--- src/rtl/par_tdm_buffer.sv ---
// par_tdm_buffer: one FIFO per security partition, drained onto a single
// shared output by a fixed round-robin time-division schedule. The slot
// counter free-runs, so output timing for one channel never depends on the
// occupancy or traffic of any other channel.
module par_tdm_buffer #(
  parameter int NCH   = 4,
  parameter int DEPTH = 4,
  parameter int WIDTH = 8,
  parameter int CW    = $clog2(NCH),
  parameter int AW    = $clog2(DEPTH)
) (
  input  logic                    clk,
  input  logic                    reset,
  input  logic [NCH-1:0]          in_valid,
  output logic [NCH-1:0]          in_ready,
  input  logic [NCH*WIDTH-1:0]    in_data,
  input  logic [NCH-1:0]          out_ready,
  output logic                    out_valid,
  output logic [CW-1:0]           out_chan,
  output logic [WIDTH-1:0]        out_data,
  output logic [NCH*(AW+1)-1:0]   occ
);

  localparam logic [AW:0]   OCC_FULL  = (AW+1)'(DEPTH);
  localparam logic [CW-1:0] LAST_SLOT = CW'(NCH - 1);

  // Per-channel storage; channel i's entries, pointers and count are only
  // ever written from channel i's own inputs.
  logic [WIDTH-1:0] r_mem   [NCH][DEPTH];
  logic [AW-1:0]    r_wrPtr [NCH];
  logic [AW-1:0]    r_rdPtr [NCH];
  logic [AW:0]      r_occ   [NCH];
  logic [CW-1:0]    r_slot;

  logic [NCH-1:0]   w_push;
  logic [NCH-1:0]   w_pop;
  logic [NCH-1:0]   w_notFull;
  logic [WIDTH-1:0] w_headData;
  logic             w_popNow;

  // Per-channel handshake decode: not-full depends only on that channel's
  // count, and a pop is only possible in that channel's own slot.
  always_comb begin
    w_push    = '0;
    w_pop     = '0;
    w_notFull = '0;
    for (int i = 0; i < NCH; i++) begin
      w_notFull[i] = (r_occ[i] != OCC_FULL);
      w_push[i]    = in_valid[i] && w_notFull[i];
      w_pop[i]     = (r_slot == CW'(i)) && (r_occ[i] != '0) && out_ready[i];
    end
  end

  // Head of the channel owning the current slot, plus whether it pops now.
  always_comb begin
    w_headData = r_mem[r_slot][r_rdPtr[r_slot]];
    w_popNow   = w_pop[r_slot];
  end

  // Flatten per-channel counts onto the occupancy port.
  always_comb begin
    occ = '0;
    for (int i = 0; i < NCH; i++) begin
      occ[i*(AW+1) +: (AW+1)] = r_occ[i];
    end
  end

  assign in_ready = w_notFull;

  // Free-running slot counter, independent of every data-path signal.
  always_ff @(posedge clk) begin
    if (reset) begin
      r_slot <= '0;
    end else if (r_slot == LAST_SLOT) begin
      r_slot <= '0;
    end else begin
      r_slot <= r_slot + CW'(1);
    end
  end

  // Channel FIFO state: pointers wrap at DEPTH, count tracks push minus pop
  // so simultaneous push and pop leaves the count unchanged.
  always_ff @(posedge clk) begin
    if (reset) begin
      for (int i = 0; i < NCH; i++) begin
        r_wrPtr[i] <= '0;
        r_rdPtr[i] <= '0;
        r_occ[i]   <= '0;
      end
    end else begin
      for (int i = 0; i < NCH; i++) begin
        if (w_push[i]) begin
          r_wrPtr[i] <= r_wrPtr[i] + AW'(1);
        end
        if (w_pop[i]) begin
          r_rdPtr[i] <= r_rdPtr[i] + AW'(1);
        end
        r_occ[i] <= r_occ[i] + (AW+1)'(w_push[i]) - (AW+1)'(w_pop[i]);
      end
    end
  end

  // Entry storage is not reset; discarded entries become unreachable once
  // the pointers and counts are cleared.
  always_ff @(posedge clk) begin
    for (int i = 0; i < NCH; i++) begin
      if (!reset && w_push[i]) begin
        r_mem[i][r_wrPtr[i]] <= in_data[i*WIDTH +: WIDTH];
      end
    end
  end

  // Registered output: the current slot index is always presented, and the
  // data is zeroed on idle slots so no partition's stale word lingers.
  always_ff @(posedge clk) begin
    if (reset) begin
      out_valid <= 1'b0;
      out_chan  <= '0;
      out_data  <= '0;
    end else begin
      out_chan <= r_slot;
      if (w_popNow) begin
        out_valid <= 1'b1;
        out_data  <= w_headData;
      end else begin
        out_valid <= 1'b0;
        out_data  <= '0;
      end
    end
  end

endmodule
--- config.mk ---
export PLATFORM = ihp-sg13g2
export DESIGN_NAME = par_tdm_buffer
export DESIGN_NICKNAME = d
export VERILOG_FILES = /design/src/rtl/par_tdm_buffer.sv
export SDC_FILE = /design/constraint.sdc
export NUM_CORES = 1
export LEC_CHECK = 0
export ABC_AREA = 1
export ABC_CLOCK_PERIOD_IN_PS = 1400
export BUFFER_PORTS_ARGS = -buffer_cell sg13g2_buf_1
export CAP_MARGIN = 20
export CORE_UTILIZATION = 59
export DETAILED_ROUTE_END_ITERATION = 6
export PLACE_DENSITY = 0.85
export SKIP_LAST_GASP = 1
export SLEW_MARGIN = 20
export SYNTH_ARGS = -nofsm -noshare
export SYNTH_HDL_FRONTEND = slang
export SYNTH_SLANG_ARGS = --single-unit
--- constraint.sdc ---
create_clock -name clk -period 1.4 [get_ports clk]
set_input_delay 0.14 -clock clk [delete_from_list [all_inputs] [get_ports clk]]
set_output_delay 0.14 -clock clk [all_outputs]
set_load 0.02 [all_outputs]
# Word level (Yosys, flattened, before mapping)
# Memories as Yosys holds them, arrays and structs flattened. A register that Yosys moved wholly into a read port is not among the register bits.
# Index checks and enable logic that the tools add are counted.
[totals] register_bits=13 ramBits=156 inputBits=42 output_inout_bits=27 wordCells=151 mem_count=4
[classes] add_sub_neg=17 order_cmp=10 eq_ne=7 muxes=63 bitwise_logic=18 reduce_logical=28
[memory_table] memory="r_mem" depth=4 word_bits=32 read_ports=1 rd_clocked_by_memory_dff=1 write_ports=4 line_no="29" text="logic [WIDTH-1:0] r_mem [NCH][DEPTH];"
[memory_table] memory="r_occ" depth=4 word_bits=3 read_ports=4 rd_clocked_by_memory_dff=0 write_ports=4 line_no="32" text="logic [AW:0] r_occ [NCH];"
[memory_table] memory="r_rdPtr" depth=4 word_bits=2 read_ports=5 rd_clocked_by_memory_dff=1 write_ports=4 line_no="31" text="logic [AW-1:0] r_rdPtr [NCH];"
[memory_table] memory="r_wrPtr" depth=4 word_bits=2 read_ports=4 rd_clocked_by_memory_dff=0 write_ports=4 line_no="30" text="logic [AW-1:0] r_wrPtr [NCH];"
[ops] operator="$mux W32" n=4
[ops] operator="$demux W8 S2" n=4
[ops] operator="$mux W8" n=6
[ops] operator="$mux W1" n=33
[ops] operator="$logic_and A1 B1 Y1" n=20
[ops] operator="$mux W2" n=10
[ops] operator="$add A2 B1 Y2 const B" n=9
[ops] operator="$bmux W8 S2" n=1
[ops] operator="$ge A3 B3 Y1 const B" n=5
[ops] operator="$not A2 Y3" n=5
[ops] operator="$add A3 B1 Y3" n=4
[ops] operator="$lt A3 B1 Y1 const B" n=4
[ops] operator="$mux W3" n=4
[ops] operator="$ne A3 B3 Y1 const B" n=4
[ops] operator="$or A1 B1 Y1" n=12
[ops] operator="$reduce_bool A3 Y1" n=4
[ops] operator="$sub A3 B1 Y3" n=4
[ops] operator="$eq A2 B2 Y1 const B" n=2
[ops] operator="$reduce_or A2 Y1" n=2
[ops] operator="$lt A2 B3 Y1 const B" n=1
[ops] operator="$bmux W1 S2" n=1
[ops] operator="$eq A2 B1 Y1 const B" n=1
[ops] operator="$logic_not A2 Y1" n=1
[ops] operator="$logic_not A1 Y1" n=1
[ops] operator="$not A1 Y1" n=1

# Logic depth before layout (Yosys ltp)
# Gate-level depths: netlist of the first run.
[logic_depth] ltp_word=7 depth_mapped=12 ltp_nobuf=10

# Worst setup path before layout of the first run
# No wires, ideal clock.
[synth_path] kind="register to register" startpoint="memory r_occ[3][0] in the netlist's numbering" endpoint="memory r_mem[3][14] in the netlist's numbering" setup_ns=0.127 t_arrival_ns=1.097 required_time_ns=1.273 path_slack_ns=0.176 stages_incl_launch_ff=12 n_path_buf=3 period_less_slack_ns=1.224 cell_sequence="dfrbpq_1 > nor2_1 > nand2_1 > and2_1 > buf_4 > inv_1 > nor2_2 > nand3_1 > buf_4 > buf_4 > nand2_1 > o21ai_1"
[synth_rtl] element="from (decl)" line_no="32"
[synth_rtl] element="to (decl)" line_no="29"

# Worst setup path in the final report of the first run
[layout_path] startpoint="register r_slot[0]" endpoint="register out_data[2]"
[layout_between] elab_chain_cells=7 word_cells_on_any_way=16 cone_classes="eq/ne: 3; mux: 2; bitwise: 1; reduce/logical: 10"
[layout_rtl] element="from (decl)" line_no="33" text="logic [CW-1:0] r_slot;"
[layout_rtl] element="from (signal assigned)" line_no="77" text="r_slot <= r_slot + CW'(1);"
[layout_rtl] element="$eq A2 B1 Y1 (tied with other cells)" line_no="50" text="w_pop[i] = (r_slot == CW'(i)) && (r_occ[i] != '0) && out_ready[i];"
[layout_rtl] element="$logic_and A1 B1 Y1 (2 in series)" line_no="50"
[layout_rtl] element="$bmux W1 S2 *" line_no="57" text="w_popNow = w_pop[r_slot];"
[layout_rtl] element="$mux W1 (not written as such) *" line_no="57"
[layout_rtl] element="$not A1 Y1 (no source line) *"
[layout_rtl] element="$reduce_or A2 Y1 (no source line) *"
[layout_rtl] element="to (signal assigned)" line_no="124" text="out_data <= w_headData;"
[layout_rtl] element="to (decl)" line_no="20" text="output logic [WIDTH-1:0] out_data,"
# Mark *: on every way between the ends. The rest lies on a longest branch, timed or not. The select of a mux whose other input is x is not followed.
# A chain may end at the register's enable or synchronous reset.

==> results.toml, run 1 <==
[detailed_routing]
vias = 7253
drtIter0Drc = 548
wl_metal3_mm = 13.5
routedWlPerCell_um = 25.7
route.metal4.wl_mm = 2.53
metal2_length_mm = 15.9
drc = 0
first_pass_iters = 5
routed_wl_mm = 32.0
avgViaCountPerCell = 5.83
ant_nets = 0

[timing]
relSlewSlack_pct = 88.1
worst_pin_slew_ns = 0.298
fanout_violations = 1
period_minus_slack_ns = 1.32
slew_violations = 0
worst_hold_slack_ns = 0.0211
clock_skew_ns = 0.00798
setup_viol = 0
min_period_over_period_pct = 94.3
hold_violations = 0
clock.fmax_mhz = 757

[placement]
portBuffers = 68
place_inst = 1168
hpwl_mm = 24.2
gp_congestion = 0.522

[critical_path]
slowest_stage = "dfrbpq_2"
end_kind = "flip-flop"
slowest_delay_ns = 0.23
cp.arrival_ns = 1.55
cpMostUsedCell = "inv_2"
critPathRequiredTime_ns = 1.63
path_buf_inv = 3
path_max_fanout = 8
startpoint_type = "flip-flop"
regToRegSetupSlack_ns = 0.08
path_class = "reg -> reg"
crit_family = "buffers and inverters"
crit_chain = "nand2_1 -> buf_2 -> inv_2 -> a22oi_1 -> nand2_2 -> inv_2 -> nand3_1 -> a21oi_1"

[synthesis]
syn_area_sq_mm = 0.0146
synth-seq-cells = 169
postSynthAreaPerCell_sq_um = 16.3
syn_inst = 894
yosys_warnings = 1
ys_types = 30
synth.yosys.seq_area_share_pct = 56.8

[floorplan]
die_h_um = 192
core-area_sq_mm = 0.0243
ios = 69
die_area_sq_mm = 0.0370
start_util_pct = 60.0
taps = 0
die_x_um = 192
row_count = 41

[clock_network]
cts-buffers-inserted = 49
clkSlewWorstSetupHoldPaths_ns = 0.03
cts.sinks = 169
root_buffer = "buf_8"
cts_tree = "done"
clock_path_buffers = 3
insertion_delay_ns = 0.37
cts_htree_levels = 5

[layout]
antenna_cells = 0
num-nets-final = 1280
fill_cells = 1039
stdcell_count = 1245
syn_to_final_growth_pct = 25.1
layout-drive-gt1-share_pct = 8.43
mostFrequentLayoutCell = "nand2_1"
final_cell_mix = "nand2_1 (191), tiehi (169), dfrbpq_1 (167), buf_1 (141), o21ai_1 (136)"

[pwr]
p_leak_nw = 503
cellPowerDensity_mw_per_mm2 = 922
ir_drop_uv = 11900

[grt]
grt-ovfl-total = 0
antenna_found_initial = 0
grt_max_degree = 17
grt_pass1_wl_mm = 48.2
grt_pass1_vias = 6931
grt_use_total_pct = 11.6

[run_status]
violations = "fanout limit"
run_status = "finished, violations left"

[min_path]
hp-class = "in -> reg"

[flow_run]
drv_cap = 0
logic make-up (layout without fill, tap and decap cells):
family / Yosys count / after routing / synth area share [%]
compound gates: 200 / 200 / 13.1
xor+xnor: 6 / 6 / 0.597
buf+inv: 122 / 305 / 7.10
flops: 169 / 169 / 56.8
other cells: 1 / 169 / 0.0498
simple gates: 396 / 396 / 22.4
synth_stat cells:
cell,number,area (sq um)
a21o_1,1,12.7
a21oi_1,18,163
a21oi_2,3,43.5
a22oi_1,42,456
and2_1,19,172
and3_1,4,50.8
buf_1,9,65.3
buf_2,17,154
buf_4,24,348
buf_8,3,70.8
dfrbpq_1,169,8280
inv_1,63,343
inv_2,5,36.3
inv_8,1,18.1
nand2_1,192,1390
nand2_2,8,87.1
nand2b_1,5,45.4
nand3_1,58,526
nand3b_1,1,12.7
nand4_1,1,10.9
nor2_1,27,196
nor2_2,3,32.7
nor2b_1,54,490
nor2b_2,3,38.1
nor3_1,12,109
nor3_2,1,16.3
nor4_1,8,87.1
o21ai_1,136,1230
tiehi,1,7.26
xnor2_1,6,87.1
metal layers:
layer	vias up	global-route usage [%]	part of all wire, %
Metal5	-	0.0865	0.32
Metal4	13	1.01	7.9
Metal3	344	17.7	42
Metal2	3279	29.0	50
Metal1	3617	-	-
per-stage QoR:
stage	util [%]	total power, mW	instance area [sq um]	TNS, ns	worst slack, ns
6_report	75.0	16.8	18200	0	0.0796
5_1_grt	75.0	17.4	18200	-0.00781	-0.00781
4_1_cts	74.3	16.8	18100	0	0.00173
3_5_place_dp	67.5	11.7	16400	0	0.0262
3_3_place_gp	67.5	11.6	16400	0	0.0559
2_1_floorplan	-	10.8	15800	0	0.176
flip-flops by register name (all words and copies together) (netlist names):
signal     flops
out_chan       2
out_valid      1
r_wrPtr        8
r_rdPtr        8
r_mem        128
r_slot         2
r_occ         12
out_data       8
where the power goes:
| part | internal, mW | switching [mW] | total, mW |
|---|---|---|---|
| registers | 8.64 | 0.783 | 9.42 |
| clock network | 3.41 | 1.60 | 5.01 |
| logic | 1.08 | 1.31 | 2.39 |
| total | 13.1 | 3.69 | 16.8 |
tightest hold or removal path, cell delays in order:
cell,delay (ns)
buf_1,0.05
inv_1,0.08
o21ai_1,0.08
worst paths after layout:
| check | depth (start not counted) | end | start |
|---|---|---|---|
| max reg2reg | 8 | out_data[2] | r_slot[0] |
| min reg2reg | 2 | r_mem[3][21] | r_mem[3][21] |
| max | 8 | out_data[2] | r_slot[0] |
| min | 3 | r_mem[3][22] | in_data[30] |
final cells by class:
type	count	area, sq um	area share [%]
Sequential cell	169	8280	45.4
Multi-Input combinational cell	602	5270	28.9
Timing Repair Buffer	178	1520	8.30
Clock buffer	49	1500	8.24
Tie cell	169	1230	6.72
Inverter	69	397	2.18
Clock inverter	9	49.0	0.268
what timing repair did:
item / in CTS / in global routing
hold buffers: 7 / 2
setup buffers: 0 / 10
endpoints found under the hold margin: 11 / 2
endpoints found under the setup margin: 0 / 58
gates resized for setup: 0 / 9
(Power assumes the default switching activity.)
==> run 2: changes to the inputs <==
--- a/config.mk
+++ b/config.mk
@@ -12,5 +12,5 @@
 export CORE_UTILIZATION = 59
 export DETAILED_ROUTE_END_ITERATION = 6
-export PLACE_DENSITY = 0.85
+export PLACE_DENSITY = 0.81
 export SKIP_LAST_GASP = 1
 export SLEW_MARGIN = 20
==> constraint.sdc (replaced) <==
create_clock -name clk -period 1.4 [get_ports clk]
set_input_delay 0 -clock clk [delete_from_list [all_inputs] [get_ports clk]]
set_output_delay 0 -clock clk [all_outputs]
set_load 0.02 [all_outputs]
==> run 2 against run 1 <==
Net effect:
- sequential cell count unchanged
- highest routed layer unchanged
- utilization rose by 2.5 points
- cell count up 2.7%
- largest cell class unchanged
- die area unchanged
- sequential share of layout area down 1.5 points
- critical endpoint is now out_data[7]
- non-clock buffer count increased by 34
- the flow still finishes with violations (fanout limit)
- critical path depth is the same
==> results.toml, run 2 (synthesized netlist as in run 1, its figures left out) <==
[run_status]
run_status = "finished, violations left"
violations = "fanout limit"

[detailed_routing]
routed_wl_mm = 31.9
ant_nets = 0
vias = 7200
routedWlPerCell_um = 24.9
avgViaCountPerCell = 5.63
drc = 0
first_pass_iters = 5
drtIter0Drc = 529

[clock_network]
root_buffer = "buf_8"
cts.sinks = 169
cts-buffers-inserted = 49
insertion_delay_ns = 0.38
clkSlewWorstSetupHoldPaths_ns = 0.03
cts_tree = "done"
cts_htree_levels = 5
clock_path_buffers = 3

[timing]
hold_violations = 0
slew_violations = 0
clock_skew_ns = 0.00990
clock.fmax_mhz = 763
worst_slack_ns = 0.0900
relSlewSlack_pct = 90.1
period_minus_slack_ns = 1.31
finalSetupTns_ns = 0
fanout_violations = 1
rsz0062_at_grt = "no"
worst_pin_slew_ns = 0.248
min_period_over_period_pct = 93.6
setup_viol = 0

[pwr]
finalPower_mw = 16.8
intPower_mw = 13.2
pwr-share-seq_pct = 55.7
p_sw_mw = 3.64
ir_drop_uv = 35000
switching_share_pct = 21.6
power.share.clock_pct = 29.8
cellPowerDensity_mw_per_mm2 = 893
p_leak_nw = 466
combinationalPowerShare_pct = 14.5

[floorplan]
die_area_sq_mm = 0.0370
core-area_sq_mm = 0.0243
start_util_pct = 60.0
row_count = 41
taps = 0
die_x_um = 192
ios = 69
die_h_um = 192

[layout]
multi_input_area_sq_mm = 0.00528
num-nets-final = 1314
final_cell_mix = "nand2_1 (192), tiehi (169), dfrbpq_1 (167), buf_1 (141), o21ai_1 (136)"
largest_reg_flops = 128
syn_to_final_growth_pct = 29.3
antenna_cells = 0
mostFrequentLayoutCell = "nand2_1"
layout-drive-gt1-share_pct = 8.60
seqCellArea_sq_mm = 0.00828
fill_cells = 1077

[critical_path]
path_class = "reg -> reg"
cp.arrival_ns = 1.53
end_kind = "flip-flop"
startpoint_type = "flip-flop"
critPathRequiredTime_ns = 1.62
path_max_fanout = 8

[grt]
grt_max_degree = 17
grt_pass1_vias = 7055
antenna_found_initial = 0
grt_pass1_wl_mm = 48.6
grt_use_total_pct = 11.7
grt-ovfl-total = 0

[placement]
hpwl_mm = 24.3
gp_congestion = 0.520
place_ws_ns = 0.0345
portBuffers = 68

[flow_run]
drv_cap = 0

[min_path]
hp-class = "in -> reg"
run 2: path summary, 6_finish.rpt:
kind                start            end  slack, ns  cells after the start
min          out_ready[3]  r_rdPtr[3][0]       0.05                      6
min reg2reg  r_mem[1][19]   r_mem[1][19]       0.29                      2
max             r_slot[1]    out_data[7]       0.09                      8
max reg2reg     r_slot[1]    out_data[7]       0.09                      8
run 2: per-stage QoR:
stage	instance area [sq um]	hold WS, ns	std cells	util [%]
3_5_place_dp	16500	0.241	1171	67.9
3_3_place_gp	16500	0.241	1171	67.9
2_1_floorplan	15800	0.152	1062	-
4_1_cts	18700	0.0374	1269	77.0
5_1_grt	18900	0.0573	1279	77.5
6_report	18900	0.0481	1279	77.5
run 2: worst max-delay path, stage by stage, from the launching register on:
cell and delay (ns):
dfrbpq_2 0.23, inv_2 0.06, nor2_1 0.08, buf_2 0.15
buf_1 0.18, a22oi_1 0.14, nand3_1 0.08, nand3_1 0.08
a21oi_1 0.15
run 2: what timing repair did:
| item | 4_1_cts | 5_1_grt |
|---|---|---|
| hold endpoints to repair | 140 | 0 |
| hold buffers | 40 | 0 |
| setup endpoints to repair | 0 | 79 |
| resized for setup | 0 | 6 |
| setup buffers | 0 | 10 |
run 2: power by group through the flow:
stage                     Clock, mW  Combinational (mW)  Sequential (mW)
after global placement            0                2.17             9.39
final                          5.01                2.45             9.38
after global routing           5.25                2.72             9.50
after CTS                      5.02                2.38             9.38
after detailed placement          0                2.28             9.42
after floorplan                   0                1.72             9.10
run 2: metal layers:
layer	global-route usage, %	vias to the layer above	routed length (um)
Metal5	0	-	1
Metal1	-	3692	-
Metal3	17.7	304	13400
Metal4	0.723	2	2270
Metal2	29.9	3202	16200
run 2: cell type report:
class | count | share of cell area (%)
Inverter | 69 | 2.11
Clock buffer | 49 | 7.98
Timing Repair Buffer | 212 | 11.2
Multi-Input combinational cell | 602 | 28.0
Sequential cell | 169 | 43.9
Clock inverter | 9 | 0.260
Tie cell | 169 | 6.51
==> run 3: changes to the inputs <==
Settings changed: PLACE_DENSITY 0.81 to 0.82.
==> run 3 against run 2 <==
Net effect:
- via count down 0.99%
- critical endpoint unchanged
- cell count is 0.23% lower
- largest cell class unchanged
- critical path type unchanged
- maximum frequency shrank 2.8%
- highest routed layer unchanged
- the flow still finishes with violations (fanout limit)
- worst setup slack lost 0.038 ns
==> results.toml, run 3 (synthesized netlist as in run 1, its figures left out) <==
[detailed_routing]
drtIter0Drc = 544
ant_nets = 0
first_pass_iters = 5
avgViaCountPerCell = 5.59
routedWlPerCell_um = 24.8
vias = 7129
routed_wl_mm = 31.6
drc = 0

[critical_path]
path_buf_inv = 3
startpoint_type = "flip-flop"
slowest_delay_ns = 0.27
end_kind = "flip-flop"
rr_endpoint = "out_data[7]"
reg2reg_from = "r_slot[1]"
path_max_fanout = 7
r2r_cells = 9
critPathRequiredTime_ns = 1.63
cpMostUsedCell = "buf_1"
regToRegSetupSlack_ns = 0.05
crit_family = "buffers and inverters"
slowest_stage = "dfrbpq_1"
cp.arrival_ns = 1.58
path_class = "reg -> reg"
crit_chain = "inv_2 -> nor2_1 -> buf_1 -> buf_1 -> a22oi_1 -> and2_1 -> nand2_1 -> nand3_1 -> a21oi_1"

[timing]
slew_violations = 0
rsz0062_at_grt = "yes"
fanout_violations = 1
relSlewSlack_pct = 89.3
clock.fmax_mhz = 742
finalSetupTns_ns = 0
worst_pin_slew_ns = 0.267
min_period_over_period_pct = 96.3
clock_skew_ns = 0.00801
worst_slack_ns = 0.0519
setup_viol = 0
period_minus_slack_ns = 1.35
hold_violations = 0

[pwr]
finalPower_mw = 16.8
ir_drop_uv = 21800
cellPowerDensity_mw_per_mm2 = 899
p_leak_nw = 475

[placement]
place_ws_ns = 0.0673
gp_congestion = 0.506
placed_area_sq_mm = 0.0164
hpwl_mm = 23.8
portBuffers = 68

[clock_network]
cts_tree = "done"
cts_htree_levels = 5
clock_path_buffers = 3
insertion_delay_ns = 0.38
root_buffer = "buf_8"
cts-buffers-inserted = 49
clkSlewWorstSetupHoldPaths_ns = 0.03
cts.sinks = 169

[floorplan]
taps = 0
die_area_sq_mm = 0.0370
core-area_sq_mm = 0.0243
die_h_um = 192
ios = 69
row_count = 41
start_util_pct = 60.0
die_x_um = 192

[run_status]
run_status = "finished, violations left"
violations = "fanout limit"

[min_path]
hold_depth = 6
hp-start = "in_valid[2]"
whs_endpoint = "r_wrPtr[0][4]"
hp-class = "in -> reg"

[grt]
grt-ovfl-total = 0
grt_max_degree = 17
grt_pass1_wl_mm = 47.5
antenna_found_initial = 0
grt_pass1_vias = 6851
grt_use_total_pct = 11.5

[layout]
layout-drive-gt1-share_pct = 8.62
num-nets-final = 1311
utilization_pct = 77.0
design_area_sq_mm = 0.0187
antenna_cells = 0
largest_reg_flops = 128
mostFrequentLayoutCell = "nand2_1"
final_cell_mix = "nand2_1 (190), tiehi (169), dfrbpq_1 (168), buf_1 (138), o21ai_1 (136)"
syn_to_final_growth_pct = 28.4

[flow_run]
drv_cap = 0
run 3: layout make-up:
class	count	area (sq um)
flip-flops and latches	169	8280
fillers	1035	5590
multi-input cells	602	5280
repair buffers	209	2000
clock buffers	49	1500
tie cells	169	1230
inverters	69	397
clock inverters	9	49.0
run 3: timing repair:
action / CTS / global route
hold buffers: 38 / 0
setup endpoints to repair: 0 / 39
setup buffers: 0 / 11
hold endpoints to repair: 137 / 0
resized for setup: 0 / 7
run 3: worst max path at each step:
stage / cells after the start / from / slack (ns) / to
2_1_floorplan: 11 / r_occ[3][0] / 0.18 / r_mem[3][14]
3_3_place_gp: 9 / r_slot[0] / 0.1 / out_data[4]
3_5_place_dp: 9 / r_slot[0] / 0.07 / out_data[0]
4_1_cts: 9 / r_slot[0] / 0.007 / out_data[4]
5_1_grt: 9 / r_slot[1] / -0.03 / out_data[4]
6_report: 9 / r_slot[1] / 0.05 / out_data[7]
run 3: worst min-delay path: cells and delay by family:
family	cells	cell delay [ns]
and+or+nand+nor	4	0.16
buffers and inverters	2	0.18
run 3: stage by stage:
step | std cells | hold WS [ns]
2_1_floorplan | 1062 | 0.152
3_3_place_gp | 1169 | 0.239
3_5_place_dp | 1169 | 0.244
4_1_cts | 1265 | 0.00610
5_1_grt | 1276 | 0.0279
6_report | 1276 | 0.00821
run 3: routing by layer:
layer / track usage [%] / part of all wire, % / wire length [um]
Metal5: 0 / 0.076 / 24
Metal4: 1.00 / 6.0 / 1890
Metal3: 17.4 / 43 / 13500
Metal2: 29.0 / 51 / 16200
run 3: power breakdown:
part	total, mW	internal (mW)	switching (mW)
clock	5.02	3.41	1.62
sequential	9.39	8.64	0.747
combinational	2.43	1.13	1.30
total	16.8	13.2	3.66
